--- src/rtl/mips_fetch_unit_if.sv ---
// Fetch-unit bus bundle: instruction-memory address/data and the decode-side handshake.
// The master is the fetch unit; the slave is the memory/decode environment.
interface mips_fetch_unit_if #(
   parameter int unsigned PC_WIDTH    = 32,
   parameter int unsigned INSTR_WIDTH = 32
);
   logic [PC_WIDTH-1:0]    imem_pc;
   logic [INSTR_WIDTH-1:0] imem_instr;
   logic                   dec_valid;
   logic                   dec_ready;
   logic [INSTR_WIDTH-1:0] dec_instr;
   logic [PC_WIDTH-1:0]    dec_pc;
   logic [PC_WIDTH-1:0]    dec_pc_plus4;

   modport master (
      output imem_pc,
      input  imem_instr,
      output dec_valid,
      input  dec_ready,
      output dec_instr,
      output dec_pc,
      output dec_pc_plus4
   );

   modport slave (
      input  imem_pc,
      output imem_instr,
      input  dec_valid,
      output dec_ready,
      input  dec_instr,
      input  dec_pc,
      input  dec_pc_plus4
   );
endinterface

--- src/rtl/mips_fetch_unit.sv ---
// Instruction fetch stage: drives the PC to instruction memory and queues {pc, instr}
// pairs toward decode, with redirect/flush and halt control.
module mips_fetch_unit #(
   parameter int unsigned         PC_WIDTH    = 32,
   parameter int unsigned         INSTR_WIDTH = 32,
   parameter logic [PC_WIDTH-1:0] RESET_PC    = '0,
   parameter int unsigned         BUF_DEPTH   = 2
) (
   input  logic                clk,
   input  logic                rst,
   mips_fetch_unit_if.master   bus_if,
   input  logic                redirect_valid_i,
   input  logic [PC_WIDTH-1:0] redirect_target_i,
   input  logic                halt_i,
   output logic [31:0]         fetch_count_o
);

   localparam int unsigned PtrW = $clog2(BUF_DEPTH);
   localparam int unsigned CntW = PtrW + 1;
   localparam logic [CntW-1:0] DepthCnt = CntW'(BUF_DEPTH);

   typedef enum logic [1:0] {StWarmup, StFetch, StStall, StHalted} state_e;

   state_e state_q, state_d;

   logic [PC_WIDTH-1:0]    pc_q;
   logic [PtrW-1:0]        rd_ptr_q, wr_ptr_q;
   logic [CntW-1:0]        count_q;
   logic [31:0]            fetch_count_q;
   logic [PC_WIDTH-1:0]    pc_mem_q    [BUF_DEPTH];
   logic [PC_WIDTH-1:0]    pc4_mem_q   [BUF_DEPTH];
   logic [INSTR_WIDTH-1:0] instr_mem_q [BUF_DEPTH];

   logic                dec_valid;
   logic                pop;
   logic                can_push;
   logic                push;
   logic                flush;
   logic [PC_WIDTH-1:0] pc_plus4;
   logic                unused_tgt_bits;

   assign unused_tgt_bits = ^redirect_target_i[1:0];

   assign dec_valid = (count_q != '0);
   assign pop       = dec_valid && bus_if.dec_ready;
   assign can_push  = (count_q < DepthCnt) || pop;
   assign pc_plus4  = pc_q + PC_WIDTH'(4);

   assign bus_if.imem_pc      = pc_q;
   assign bus_if.dec_valid    = dec_valid;
   assign bus_if.dec_pc       = pc_mem_q[rd_ptr_q];
   assign bus_if.dec_pc_plus4 = pc4_mem_q[rd_ptr_q];
   assign bus_if.dec_instr    = instr_mem_q[rd_ptr_q];
   assign fetch_count_o       = fetch_count_q;

   always_ff @(posedge clk or posedge rst) begin
      if (rst) begin
         state_q <= StWarmup;
      end else begin
         state_q <= state_d;
      end
   end

   // Redirect and halt outrank everything; once halt wins, the stall/pop bookkeeping is moot.
   always_comb begin
      state_d = state_q;
      unique case (state_q)
         StWarmup: state_d = halt_i ? StHalted : StFetch;
         StFetch: begin
            if (redirect_valid_i || halt_i) begin
               state_d = halt_i ? StHalted : StFetch;
            end else if (!can_push) begin
               state_d = StStall;
            end
         end
         StStall: begin
            if (redirect_valid_i || halt_i) begin
               state_d = halt_i ? StHalted : StFetch;
            end else if (pop) begin
               state_d = StFetch;
            end
         end
         StHalted: state_d = halt_i ? StHalted : StFetch;
         default:  state_d = StWarmup;
      endcase
   end

   always_comb begin
      push  = 1'b0;
      flush = 1'b0;
      unique case (state_q)
         StFetch: begin
            flush = redirect_valid_i;
            push  = !redirect_valid_i && !halt_i && can_push;
         end
         StStall, StHalted: flush = redirect_valid_i;
         default: ;
      endcase
   end

   // A redirect in warmup only retargets the PC; the buffer is necessarily empty then.
   always_ff @(posedge clk or posedge rst) begin
      if (rst) begin
         pc_q          <= RESET_PC;
         rd_ptr_q      <= '0;
         wr_ptr_q      <= '0;
         count_q       <= '0;
         fetch_count_q <= '0;
         pc_mem_q      <= '{default: '0};
         pc4_mem_q     <= '{default: '0};
         instr_mem_q   <= '{default: '0};
      end else begin
         if (redirect_valid_i) begin
            pc_q <= {redirect_target_i[PC_WIDTH-1:2], 2'b00};
         end else if (push) begin
            pc_q <= pc_plus4;
         end

         if (push && (fetch_count_q != '1)) begin
            fetch_count_q <= fetch_count_q + 32'd1;
         end

         if (flush) begin
            rd_ptr_q <= '0;
            wr_ptr_q <= '0;
            count_q  <= '0;
         end else begin
            if (push) begin
               pc_mem_q[wr_ptr_q]    <= pc_q;
               pc4_mem_q[wr_ptr_q]   <= pc_plus4;
               instr_mem_q[wr_ptr_q] <= bus_if.imem_instr;
               wr_ptr_q              <= wr_ptr_q + PtrW'(1);
            end
            if (pop) begin
               rd_ptr_q <= rd_ptr_q + PtrW'(1);
            end
            unique case ({push, pop})
               2'b10:   count_q <= count_q + CntW'(1);
               2'b01:   count_q <= count_q - CntW'(1);
               default: count_q <= count_q;
            endcase
         end
      end
   end

endmodule

--- src/flat_wrapper.sv ---
// flat-port wrapper written by rule: the top's interface ports become plain ports
module mips_fetch_unit_flat 
#(
   parameter int unsigned         PC_WIDTH    = 32,
   parameter int unsigned         INSTR_WIDTH = 32,
   parameter logic [PC_WIDTH-1:0] RESET_PC    = '0,
   parameter int unsigned         BUF_DEPTH   = 2
)
  (clk, rst, redirect_valid_i, redirect_target_i, halt_i, fetch_count_o, bus_if_imem_pc, bus_if_imem_instr, bus_if_dec_valid, bus_if_dec_ready, bus_if_dec_instr, bus_if_dec_pc, bus_if_dec_pc_plus4);
  mips_fetch_unit_if #(.PC_WIDTH(PC_WIDTH), .INSTR_WIDTH(INSTR_WIDTH)) bus_if_i ();
  input  logic clk;
  input  logic rst;
  input  logic redirect_valid_i;
  input  logic [PC_WIDTH-1:0] redirect_target_i;
  input  logic halt_i;
  output logic [31:0] fetch_count_o;
  output wire logic [$bits(bus_if_i.imem_pc)-1:0] bus_if_imem_pc;
  input wire logic [$bits(bus_if_i.imem_instr)-1:0] bus_if_imem_instr;
  output wire logic [$bits(bus_if_i.dec_valid)-1:0] bus_if_dec_valid;
  input wire logic [$bits(bus_if_i.dec_ready)-1:0] bus_if_dec_ready;
  output wire logic [$bits(bus_if_i.dec_instr)-1:0] bus_if_dec_instr;
  output wire logic [$bits(bus_if_i.dec_pc)-1:0] bus_if_dec_pc;
  output wire logic [$bits(bus_if_i.dec_pc_plus4)-1:0] bus_if_dec_pc_plus4;
  assign bus_if_imem_pc = bus_if_i.imem_pc;
  assign bus_if_i.imem_instr = bus_if_imem_instr;
  assign bus_if_dec_valid = bus_if_i.dec_valid;
  assign bus_if_i.dec_ready = bus_if_dec_ready;
  assign bus_if_dec_instr = bus_if_i.dec_instr;
  assign bus_if_dec_pc = bus_if_i.dec_pc;
  assign bus_if_dec_pc_plus4 = bus_if_i.dec_pc_plus4;
  mips_fetch_unit #(.PC_WIDTH(PC_WIDTH), .INSTR_WIDTH(INSTR_WIDTH), .RESET_PC(RESET_PC), .BUF_DEPTH(BUF_DEPTH)) u_core (.clk(clk), .rst(rst), .bus_if(bus_if_i), .redirect_valid_i(redirect_valid_i), .redirect_target_i(redirect_target_i), .halt_i(halt_i), .fetch_count_o(fetch_count_o));
endmodule
--- config.mk ---
export PLATFORM = ihp-sg13g2
export DESIGN_NAME = mips_fetch_unit_flat
export DESIGN_NICKNAME = d
export VERILOG_FILES = /design/src/rtl/mips_fetch_unit_if.sv /design/src/rtl/mips_fetch_unit.sv /design/src/flat_wrapper.sv
export SDC_FILE = /design/constraint.sdc
export NUM_CORES = 1
export LEC_CHECK = 0
export BUFFER_PORTS_ARGS = -buffer_cell sg13g2_buf_4
export CAP_MARGIN = 10
export CORE_UTILIZATION = 54
export CTS_CLUSTER_DIAMETER = 120
export DETAILED_ROUTE_END_ITERATION = 10
export HOLD_SLACK_MARGIN = 0.08
export PLACE_DENSITY = 0.85
export SLEW_MARGIN = 20
export SYNTH_ARGS = -nofsm -noshare
export SYNTH_HDL_FRONTEND = slang
export SYNTH_SLANG_ARGS = --single-unit
--- constraint.sdc ---
create_clock -name clk -period 6.67 [get_ports clk]
set_input_delay 0.3335 -clock clk [delete_from_list [all_inputs] [get_ports clk]]
set_output_delay 0.3335 -clock clk [all_outputs]
set_load 0.05 [all_outputs]
* Yosys cells after proc, flatten, opt, wreduce, memory -nomap -nowiden
Index checks and enable logic that the tools add are counted. Widths: inputs -> output; s select.
Storage, ports and cells: bits of input ports 69, output and inout port bits 161, register bits after elaboration 262
Operators by class: order comparisons 4, bitwise operators 3, reductions and logical operators 19, add/sub/neg operators 6, mux-type cells 30, equal/unequal tests 8
Operators by type and width (count):
- $mux 32 | 12
- $bwmux 64 | 3
- $add 32x1->32 const B | 1
- $add 32x3->32 const B | 1
- $demux 32 s1 | 1
- $ne 32x32->1 const B | 1
- $mux 2 | 6
- $reduce_bool 2->1 | 4
- $eq 2x2->1 const B | 3
- $mux 1 | 6
- $pmux 2 s3 | 1
- $logic_and 1x1->1 | 5
- $eq 2x1->1 const B | 2
- $ge 2x2->1 const B | 2
- $not 1->2 | 2
- $pmux 2 s2 | 1
- $reduce_and 2->1 | 2
- $ne 3x1->1 const B | 1
- $ne 3x3->1 const B | 1
- $reduce_bool 3->1 | 1
- $reduce_or 3->1 | 1
- $add 1x1->1 const B | 2
- $add 2x1->2 const B | 1
- $logic_not 1->1 | 2
- other kinds (7) | 8

* Longest topological paths before layout
Gate-level depths: netlist of the first run.
depth in word-level cells 8, mapped depth 9, mapped depth without buffers 5

* Least setup slack after synthesis of the first run
OpenSTA, ideal clock, no wires.
path kind flip-flop to flip-flop, from register u_core.pc_q[5], in the netlist u_core.bus_if.imem_pc[5], to register u_core.pc4_mem_q[12] (netlist name), library setup time 0.129 ns, setup slack 5.150 ns, arrival time 1.391 ns, cell stages (with the launch flop) 9, cells stage by stage dfrbpq_1 > buf_4 > and4_1 > buf_2 > and4_1 > buf_2 > nand4_1 > xor2_1 > o21ai_1
Between the ends: cells in the longest elaborated chain, start to end 2
Ends and longest elaborated chain:
- start: declaration | RTL line mips_fetch_unit.sv:26 | logic [PC_WIDTH-1:0] pc_q;
- start signal: assignment | RTL line mips_fetch_unit.sv:114 | pc_q <= {redirect_target_i[PC_WIDTH-1:2], 2'b00};
- start signal: assignment | RTL line mips_fetch_unit.sv:116 | pc_q <= pc_plus4;
- $add 32x3->32 | RTL line mips_fetch_unit.sv:47 | assign pc_plus4 = pc_q + PC_WIDTH'(4);
- $bwmux 64 | RTL line mips_fetch_unit.sv:130 | pc4_mem_q[wr_ptr_q] <= pc_plus4;
- end signal: indexed assignment | RTL line mips_fetch_unit.sv:130
- end: declaration | RTL line mips_fetch_unit.sv:31 | logic [PC_WIDTH-1:0] pc4_mem_q [BUF_DEPTH];
Every way passes these cells. A chain may end at the register's enable or synchronous reset.

* Worst setup path in the final report of the first run
from register u_core.rd_ptr_q, to output port bus_if_dec_pc_plus4[11]
Between the ends: cells in the longest elaborated chain, start to end 4
Ends and longest elaborated chain:
- start: declaration | RTL line mips_fetch_unit.sv:27 | logic [PtrW-1:0] rd_ptr_q, wr_ptr_q;
- start signal: assignment | RTL line mips_fetch_unit.sv:135 | rd_ptr_q <= rd_ptr_q + PtrW'(1);
- $not 1->2 (not written as such) | RTL line mips_fetch_unit.sv:52 | assign bus_if.dec_pc_plus4 = pc4_mem_q[rd_ptr_q];
- $mux 32 (not written as such) (3 in a row) | RTL line mips_fetch_unit.sv:52
- end: declaration | RTL line flat_wrapper.sv:23 | output wire logic [$bits(bus_if_i.dec_pc_plus4)-1:0] bus_if_dec_pc_plus4;
Every way passes these cells. The select of a mux whose other input is x is not followed.

==> qor.txt, run 1 <==
Crit. End Element -> output port
r2r setup slk -> 4540 ps
reg-to-reg endpoint -> u_core.pc_mem_q[12]
Yosys warning total -> 1
chip height -> 237 µm
vias in the first global route -> 9,234
CP Max Fanout -> 8
simple-gate share of the synthesized area -> 11.6%
fraction of layout cells with a size suffix above 1 -> 20.4%
mapped cell area -> 0.0220 mm²
Worst setup SP type -> flop
WL per Instance -> 33.1 µm
routed length on Metal4 -> 789 µm
Peak supply drop -> 0.00438 V
drt pass-1 iters -> 5
PD cells -> 186 mW/mm²
Psw -> 1210 µW
Reg power frac -> 52.6%
skew final -> 8.18 ps
total CTS buffers -> 41
Pint -> 3760 µW
max-fanout violation count -> 0
max cap viols -> 0
Hold Vio Cnt, Final -> 0
share of power burned in combinational logic -> 22.8%
DR vias/cell -> 6.48
Hold Path End -> u_core.bus_if.imem_pc[16]
Reg clk slew, reported paths -> 20 ps
row count -> 52
hold path startpoint -> redirect_target_i[16]
CTS tree -> built
n_diodes -> 0
GR Overflow Total -> 0
via count -> 8,694
TNS Setup -> 0 ps
share of power burned in the clock network -> 24.6%
status -> finished, final reports clean
Die Wd -> 237 µm
period utilisation layout -> 34.9%
min cycle time layout -> 2330 ps
worst slew pin tran -> 622 ps
xor/xnor share of the synthesized area -> 3.70%
Metal2 Wirelength -> 23,300 µm
Critical Path AT -> 1990 ps
Core ar. -> 0.0395 mm²
post-route cell area -> 0.0267 mm²
Post-synth top flop -> dfrbpq_1
tap cells -> 0
DRT Wirelength -> 44,400 µm
RSZ-0062 raised after global routing -> false
# hold bufs at CTS -> 0
gr usage total -> 10.3%
count leader, synth -> dfrbpq_1
Slew Limit Headroom -> 75.2%
cts repair resizes -> 0
IO Port Bufs -> 221
largest area contributor in the netlist -> dfrbpq_1
clk root buf -> buf_8
#FFs+latches synth -> 252
Slew Limit Fails -> 0
Synth Area per Inst -> 21.0 µm²
Synth top area share -> 56.2%
dpl hpwl -> 34,800 µm
H-tree Lvls -> 3
Peak Freq -> 0.430 GHz
global-route wire length before repair -> 67,400 µm
post-synthesis mux area share -> 17.4%
Multi-input gate area -> 0.00841 mm²
Layout area overhead -> 21.7%
DR iter-0 viols -> 439
Setup-failing EPs final -> 0
Synth area leaders -> dfrbpq_1 (56%), mux2_1 (17%), o21ai_1 (2.4%)
dpl cell area -> 0.0251 mm²
CP Launch Point -> u_core.rd_ptr_q
Yosys cell types -> 35
reg2reg path depth -> 10
clock sinks -> 252
worst skew pair latency -> 290 ps
Metal3 wire length -> 20,300 µm
largest net degree at the start of global routing -> 9
Fillers -> 1,708
Die ar. -> 0.0560 mm²
Hold Path Stages -> 3
CTS max path bufs -> 3
largest family of logic cells by synthesized area -> multiplexers
commonest cells in the netlist -> dfrbpq_1 (252), mux2_1 (209), nand2_1 (68)
Power, Total -> 4970 µW
Routed Antenna Nets -> 0
Compound-Gate Fraction of Synth Area -> 5.55%
NumNets Final -> 1,411
RR Startpoint -> u_core.count_q[1]
Lkg Pwr -> 1.03 µW
switch share -> 24.4%
CP Class -> reg2out
postcts setup bufs -> 0
DRC viols -> 0
Storage cell area -> 0.0123 mm²
HP Class -> in2reg
Mapped Cells -> 1,044
GP Congestion -> 0.539
initial antenna violation count -> 0
Initial Utilization -> 55.6%
WP data required -> 6340 ps
# IOs -> 230
register area share after synthesis -> 56.2%
layout make-up:
type / count / share of cell area, %
clock buffer: 41 / 6.22
timing repair buffer: 353 / 15.6
inverter: 19 / 0.387
sequential: 252 / 46.2
tie: 6 / 0.163
clock inverter: 1 / 0.0407
multi-input combinational: 669 / 31.4
through the flow:
stage	utilization (%)	hold slack [ps]	worst slack (ps)	cells
floorplan	-	262	1870	1049
global placement	63.4	271	4400	1299
detailed placement	63.4	276	4360	1299
CTS	67.6	190	4290	1341
global route	67.6	185	4150	1341
finish	67.6	211	4340	1341
power by group through the flow:
stage                     clock, µW  sequential (µW)  combinational, µW
after floorplan                   0             2660                717
after global placement            0             2610               1120
after detailed placement          0             2630               1140
after CTS                      1230             2610               1150
after global routing           1280             2640               1200
final                          1220             2610               1130
layout by cell type (no fill, tap or decap):
master and instances:
a21o_1 2, a21oi_1 40, a221oi_1 3, a22oi_1 25, and2_1 2, and3_1 5, and3_2 1, and4_1 6
buf_1 132, buf_16 32, buf_4 221, buf_8 9, dfrbpq_1 252, inv_1 19, inv_4 1, mux2_1 209
mux2_2 2, nand2_1 68, nand2b_1 3, nand3_1 40, nand3b_1 15, nand4_1 17, nor2_1 64, nor2b_1 10
nor3_1 15, nor4_1 9, nor4_2 7, o21ai_1 57, or2_1 2, or2_2 1, or3_1 7, or4_1 3
tielo 6, xnor2_1 25, xor2_1 31
flip-flops by register name, summed over array words and instances (netlist names):
register	flops
u_core.fetch_count_o	32
u_core.pc4_mem_q	60
u_core.count_q	2
u_core.bus_if.imem_pc	30
u_core.state_q	2
u_core.instr_mem_q	64
u_core.rd_ptr_q	1
u_core.pc_mem_q	60
u_core.wr_ptr_q	1
cells by family after synthesis:
family,Yosys count
AO/OA/AOI/OAI,127
XOR/XNOR,56
buffers and inverters,122
flip-flops,252
multiplexers,211
other,1
AND/OR/NAND/NOR,275
critical path, cell delays in order, from the launching register on:
cell and delay (ps):
dfrbpq_1 260, buf_1 260, buf_1 280, buf_1 260, buf_1 280, mux2_1 220
buf_4 120
per-layer routing:
metal | vias to the layer above | share of wire [%] | track usage (%)
Metal1 | 4433 | - | -
Metal2 | 4115 | 52 | 25.5
Metal4 | 0 | 1.8 | 0.0698
Metal3 | 146 | 46 | 16.5
Metal5 | - | 0 | 0
worst max path at each step:
stage                                endpoint  slack [ps]  cells past startpoint
floorplan           u_core.bus_if.imem_pc[10]        1870                      1
global placement          u_core.pc_mem_q[10]        4400                     11
detailed placement        u_core.pc_mem_q[10]        4360                     11
CTS                   bus_if_dec_pc_plus4[11]        4290                      6
global route          bus_if_dec_pc_plus4[11]        4150                      6
finish                bus_if_dec_pc_plus4[11]        4340                      6
Note: power is estimated with default switching activity, not from simulation.
==> inputs of run 2 (changes only) <==
- clock period: 6.67 -> 2.2 ns (I/O delays scaled with it)
==> run 2 against run 1 <==
Effect of this change: critical path depth increased by 3; largest cell class unchanged; critical path type is now in2reg; setup slack got worse by 3900 ps; clock power increased to 3.0 times the previous value.
==> qor.txt, run 2 (synthesis gave the netlist of run 1 again) <==
Reg clk slew, reported paths -> 30 ps
worst skew pair latency -> 290 ps
WL per Instance -> 33.1 µm
Biggest register -> u_core.instr_mem_q
commonest non-fill, non-tap cells in the layout -> dfrbpq_1 (252), buf_4 (222), mux2_1 (209)
crit-path max cell delay -> 380 ps
Hold Vio Cnt, Final -> 0
GR Overflow Total -> 0
Crit. End Element -> flop
tap cells -> 0
period utilisation layout -> 78.9%
Critical Path AT -> 1900 ps
hold path startpoint -> redirect_valid_i
reg2reg path depth -> 7
WP data required -> 2370 ps
Buf/Inv on CP -> 5
DR iter-0 viols -> 464
Hold Path End -> u_core.wr_ptr_q
post-route cell area -> 0.0279 mm²
commonest non-fill, non-tap cell in the layout -> dfrbpq_1
initial antenna violation count -> 0
n_diodes -> 0
RSZ-0062 raised after global routing -> false
biggest regs -> u_core.instr_mem_q x64, u_core.pc4_mem_q x60, u_core.pc_mem_q x60
Multi-input gate area -> 0.00841 mm²
min cycle time layout -> 1740 ps
max cap viols -> 0
Initial Utilization -> 55.6%
global-route wire length before repair -> 71,300 µm
skew final -> 7.92 ps
DRT Wirelength -> 46,800 µm
RR Startpoint -> u_core.bus_if.imem_pc[10]
Lkg Pwr -> 0.987 µW
status -> finished, final reports clean
Hold Path Stages -> 3
r2r setup slk -> 460 ps
Power, Total -> 15,200 µW
CTS tree -> built
clock sinks -> 252
DP Worst Slack -> 477 ps
Peak Freq -> 0.576 GHz
chip height -> 237 µm
NumNets Final -> 1,485
dpl hpwl -> 34,500 µm
Worst setup SP type -> input port
Peak supply drop -> 0.0143 V
Storage cell area -> 0.0123 mm²
Die Wd -> 237 µm
DR vias/cell -> 6.42
cell count along the critical path -> 9
Slew Limit Headroom -> 84.9%
Slowest-stage cell, CP -> dlygate4sd3_1
Final Util -> 70.6%
dpl cell area -> 0.0252 mm²
clk root buf -> buf_8
HP Class -> in2reg
Setup-failing EPs final -> 0
H-tree Lvls -> 3
number of flip-flops in the largest register -> 64
gr usage total -> 10.9%
total CTS buffers -> 41
fraction of layout cells with a size suffix above 1 -> 20.4%
row count -> 52
CP Max Fanout -> 8
cells along the critical path -> dlygate4sd3_1 -> buf_4 -> nor2_1 -> nand3_1 -> nor2_1 -> buf_1 -> buf_2 -> buf_1 -> mux2_1
Setup WS post-layout -> 464 ps
via count -> 9,078
PD cells -> 545 mW/mm²
reg-to-reg endpoint -> u_core.pc4_mem_q[62]
Die ar. -> 0.0560 mm²
GP Congestion -> 0.544
Routed Antenna Nets -> 0
vias in the first global route -> 9,571
IO Port Bufs -> 221
Top Family by Delay on Critical Path -> buffers and inverters
drt pass-1 iters -> 5
Core ar. -> 0.0395 mm²
Fillers -> 1,614
Slew Limit Fails -> 0
largest net degree at the start of global routing -> 9
TNS Setup -> 0 ps
max-fanout violation count -> 0
DRC viols -> 0
CP Class -> in2reg
CTS max path bufs -> 3
# IOs -> 230
Layout area overhead -> 27.0%
worst slew pin tran -> 379 ps
==> run 2: cell types whose count changed in the layout (fill, tap and decap cells not counted), sizes merged <==
cell         change
dlygate4sd3     +65
buf              +9
==> run 2: cell type report <==
| cell class | count | share of cell area, % |
|---|---|---|
| multi-input cells | 669 | 30.1 |
| inverters | 19 | 0.390 |
| tie cells | 6 | 0.156 |
| repair buffers | 427 | 19.1 |
| flip-flops and latches | 252 | 44.2 |
| clock inverters | 1 | 0.0390 |
| clock buffers | 41 | 5.96 |
==> run 2: per-layer routing <==
metal   routed length (µm)  vias to the layer above  GRT usage [%]
Metal1                   -                     4580              -
Metal2               24800                     4310           27.4
Metal3               21000                      186           17.3
Metal4                 986                        2         0.0930
Metal5                  16                        -              0
==> run 2: worst min-delay path, delay by kind of cell <==
family	cells	cell delay [ps]
buffers and inverters	1	70
AOI/OAI and AO/OA	1	50
and+or+nand+nor	1	110
==> run 2: per-stage QoR <==
step | hold WS, ps | cells
2_1_floorplan | 207 | 1049
3_3_place_gp | 271 | 1308
3_5_place_dp | 276 | 1308
4_1_cts | 109 | 1415
5_1_grt | 123 | 1415
6_report | 122 | 1415
==> run 2: worst max-delay path by stage <==
stage	from	to
5_1_grt	u_core.state_q[0]	u_core.instr_mem_q[45]
3_3_place_gp	u_core.state_q[0]	u_core.instr_mem_q[41]
3_5_place_dp	u_core.state_q[0]	u_core.instr_mem_q[37]
4_1_cts	halt_i	u_core.instr_mem_q[48]
6_report	halt_i	u_core.instr_mem_q[48]
2_1_floorplan	u_core.bus_if.imem_pc[5]	u_core.pc4_mem_q[12]
==> run 2: timing repair <==
action	in CTS	in global routing
hold buffers	65	0
endpoints found under the hold margin	97	0
setup endpoints to repair	0	0
gates resized for setup	0	0
setup buffers	0	0
==> run 2: power breakdown <==
group	switching, µW	internal [µW]
registers	418	7520
logic	2020	1520
clock network	1300	2420
==> inputs of run 3 (changes only) <==
- ABC_AREA: default -> 1
- CORE_UTILIZATION: 54 -> 50
- PLACE_DENSITY: 0.85 -> 0.84
- clock period: 2.2 -> 1.4 ns (I/O delays scaled with it)
==> run 3 against run 2 <==
Effect of this change: the flow now finishes with violations (setup timing); non-clock buffer count increased by 168; setup slack lost 1600 ps; register-to-register slack got worse by 1600 ps; count of clock-buffer cells in the layout unchanged; critical path depth is 6 higher; global-route usage rose by 0.47 points; highest routed layer unchanged.
==> qor.txt, run 3 <==
largest net degree at the start of global routing -> 9
Worst setup SP type -> flop
CTS max path bufs -> 3
Biggest register -> u_core.instr_mem_q
global-route wire length before repair -> 77,700 µm
Slew Limit Fails -> 0
register area share after synthesis -> 58.5%
Post-synth top flop -> dfrbpq_1
Die Wd -> 240 µm
WHS -> 104 ps
drt pass-1 iters -> 5
fraction of layout cells with a size suffix above 1 -> 25.6%
commonest cells in the netlist -> dfrbpq_1 (252), nor2_1 (159), a21oi_1 (136)
Yosys warning total -> 1
DP Worst Slack -> -806 ps
DR iter-0 viols -> 730
CP Class -> reg2reg
worst slew pin tran -> 312 ps
Peak supply drop -> 0.0193 V
clk root buf -> buf_8
Hold Vio Cnt, Final -> 0
Slowest-stage cell, CP -> dfrbpq_1
Compound-Gate Fraction of Synth Area -> 11.8%
RR Startpoint -> u_core.fetch_count_o[1]
Fillers -> 1,599
Synth area leaders -> dfrbpq_1 (59%), mux2_1 (6.1%), a21oi_1 (5.8%)
number of flip-flops in the largest register -> 64
skew final -> 8.90 ps
total CTS buffers -> 41
max-fanout violation count -> 0
largest family of logic cells by synthesized area -> simple AND/OR/NAND/NOR gates
status -> finished, violations left
IO Port Bufs -> 221
Core ar. -> 0.0411 mm²
Die ar. -> 0.0578 mm²
CTS tree -> built
RSZ-0062 raised after global routing -> true
WP data required -> 1550 ps
period utilisation layout -> 180%
post-route cell area -> 0.0295 mm²
Top Family by Delay on Critical Path -> simple AND/OR/NAND/NOR gates
max cap viols -> 0
mapped cell area -> 0.0211 mm²
failing checks -> setup timing
dpl cell area -> 0.0259 mm²
Buf/Inv on CP -> 2
via count -> 10,500
GR Overflow Total -> 0
vias in the first global route -> 10,800
cells along the critical path -> nand3_1 -> nor3_2 -> nand4_1 -> buf_2 -> nor3_2 -> nand4_1 -> nor3_2 -> nand4_1 -> nor3_2 -> nand4_1 -> nor3_2 -> a21oi_2 -> buf_8 -> nand2b_1 -> nor2b_1
Initial Utilization -> 51.4%
DRT Wirelength -> 51,100 µm
Crit. End Element -> flop
GP Congestion -> 0.545
Slew Limit Headroom -> 87.5%
tap cells -> 0
Setup WS post-layout -> -1120 ps
Routed Antenna Nets -> 0
# IOs -> 230
HP Class -> in2async
row count -> 53
min cycle time layout -> 2520 ps
Peak Freq -> 0.396 GHz
worst skew pair latency -> 290 ps
biggest regs -> u_core.instr_mem_q x64, u_core.pc4_mem_q x60, u_core.pc_mem_q x60
DR vias/cell -> 5.93
largest area contributor in the netlist -> dfrbpq_1
DRC viols -> 0
n_diodes -> 0
xor/xnor share of the synthesized area -> 3.44%
fin cells -> 1,771
Setup-failing EPs final -> 89
Reg clk slew, reported paths -> 30 ps
chip height -> 240 µm
PD cells -> 990 mW/mm²
Synth top area share -> 58.5%
NumNets Final -> 1,841
Synth Area per Inst -> 17.5 µm²
H-tree Lvls -> 3
Critical Path AT -> 2670 ps
initial antenna violation count -> 0
CP Max Fanout -> 7
commonest non-fill, non-tap cells in the layout -> dfrbpq_1 (249), buf_4 (231), buf_1 (222)
Layout area overhead -> 40.0%
Crit path top cell by count -> nor3_2
Yosys cell types -> 28
Power, Total -> 29,300 µW
dpl hpwl -> 35,500 µm
CP Launch Point -> u_core.fetch_count_o[1]
WL per Instance -> 28.9 µm
Mapped Cells -> 1,208
count leader, synth -> dfrbpq_1
#FFs+latches synth -> 252
simple-gate share of the synthesized area -> 13.5%
placed cell count -> 1,594
post-synthesis mux area share -> 6.11%
gr usage total -> 11.4%
commonest non-fill, non-tap cell in the layout -> dfrbpq_1
clock sinks -> 252
Lkg Pwr -> 1.02 µW
crit-path max cell delay -> 240 ps
run 3: changes by cell type in the layout (fill, tap and decap cells not counted), moves of 29 or more:
cell,before,now
a21oi_1,40,122
nand2_1,68,100
buf_8,9,38
o21ai_1,57,102
inv_1,18,121
buf_1,128,222
mux2_1,209,71
nand2_2,0,41
buf_2,12,49
nor2_1,64,142
run 3: cell type report:
type | instances | area (µm²) | area share, %
Sequential cell | 252 | 12400 | 41.8
Multi-Input combinational cell | 747 | 7620 | 25.8
Timing Repair Buffer | 595 | 7140 | 24.2
Clock buffer | 41 | 1660 | 5.63
Inverter | 129 | 724 | 2.45
Tie cell | 6 | 43.5 | 0.147
Clock inverter | 1 | 10.9 | 0.0368
run 3: logic make-up after synthesis:
kind of cell	Yosys count
AND/OR/NAND/NOR	359
AO/OA/AOI/OAI	267
flip-flops	252
buffers and inverters	208
multiplexers	71
XOR/XNOR	50
other	1
run 3: path summary, 6_finish.rpt:
| path | endpoint | slack, ps | depth (start not counted) |
|---|---|---|---|
| hold reg to reg | u_core.pc_mem_q[2] | 290 | 2 |
| setup reg to reg | u_core.fetch_count_o[1] | -1120 | 15 |
| max in group asynchronous | u_core.pc_mem_q[7] | 820 | 5 |
| setup / recovery | u_core.fetch_count_o[1] | -1120 | 15 |
| hold / removal | u_core.pc4_mem_q[24] | 100 | 3 |
| min in group clk | u_core.state_q[0] | 140 | 5 |
run 3: power by group:
group	total (µW)	switching [µW]	internal, µW
clock network	5880	2090	3800
logic	9200	5580	3620
registers	14200	911	13300
run 3: stage by stage:
step | util (%) | setup TNS (ps)
after floorplan | - | -72880
after global placement | 63.1 | -41320
after detailed placement | 63.1 | -50250
after CTS | 71.4 | -53400
after global routing | 72.0 | -83700
final | 72.0 | -70870
run 3: layer usage:
layer | up-vias | routed length (µm) | track usage [%]
Metal2 | 4922 | 27900 | 29.9
Metal4 | 5 | 2170 | 0.536
Metal5 | - | 30 | 0
Metal3 | 316 | 21000 | 16.7
Metal1 | 5264 | - | -
run 3: what timing repair did:
item	4_1_cts	5_1_grt
pin swaps	13	48
hold endpoints to repair	96	0
endpoints found under the setup margin	129	159
setup buffers	137	36
hold buffers	64	0
resized for setup	29	66
run 3: tightest hold or removal path: cells and delay by family:
| kind | cells | cell delay (ps) |
|---|---|---|
| buf+inv | 3 | 220 |
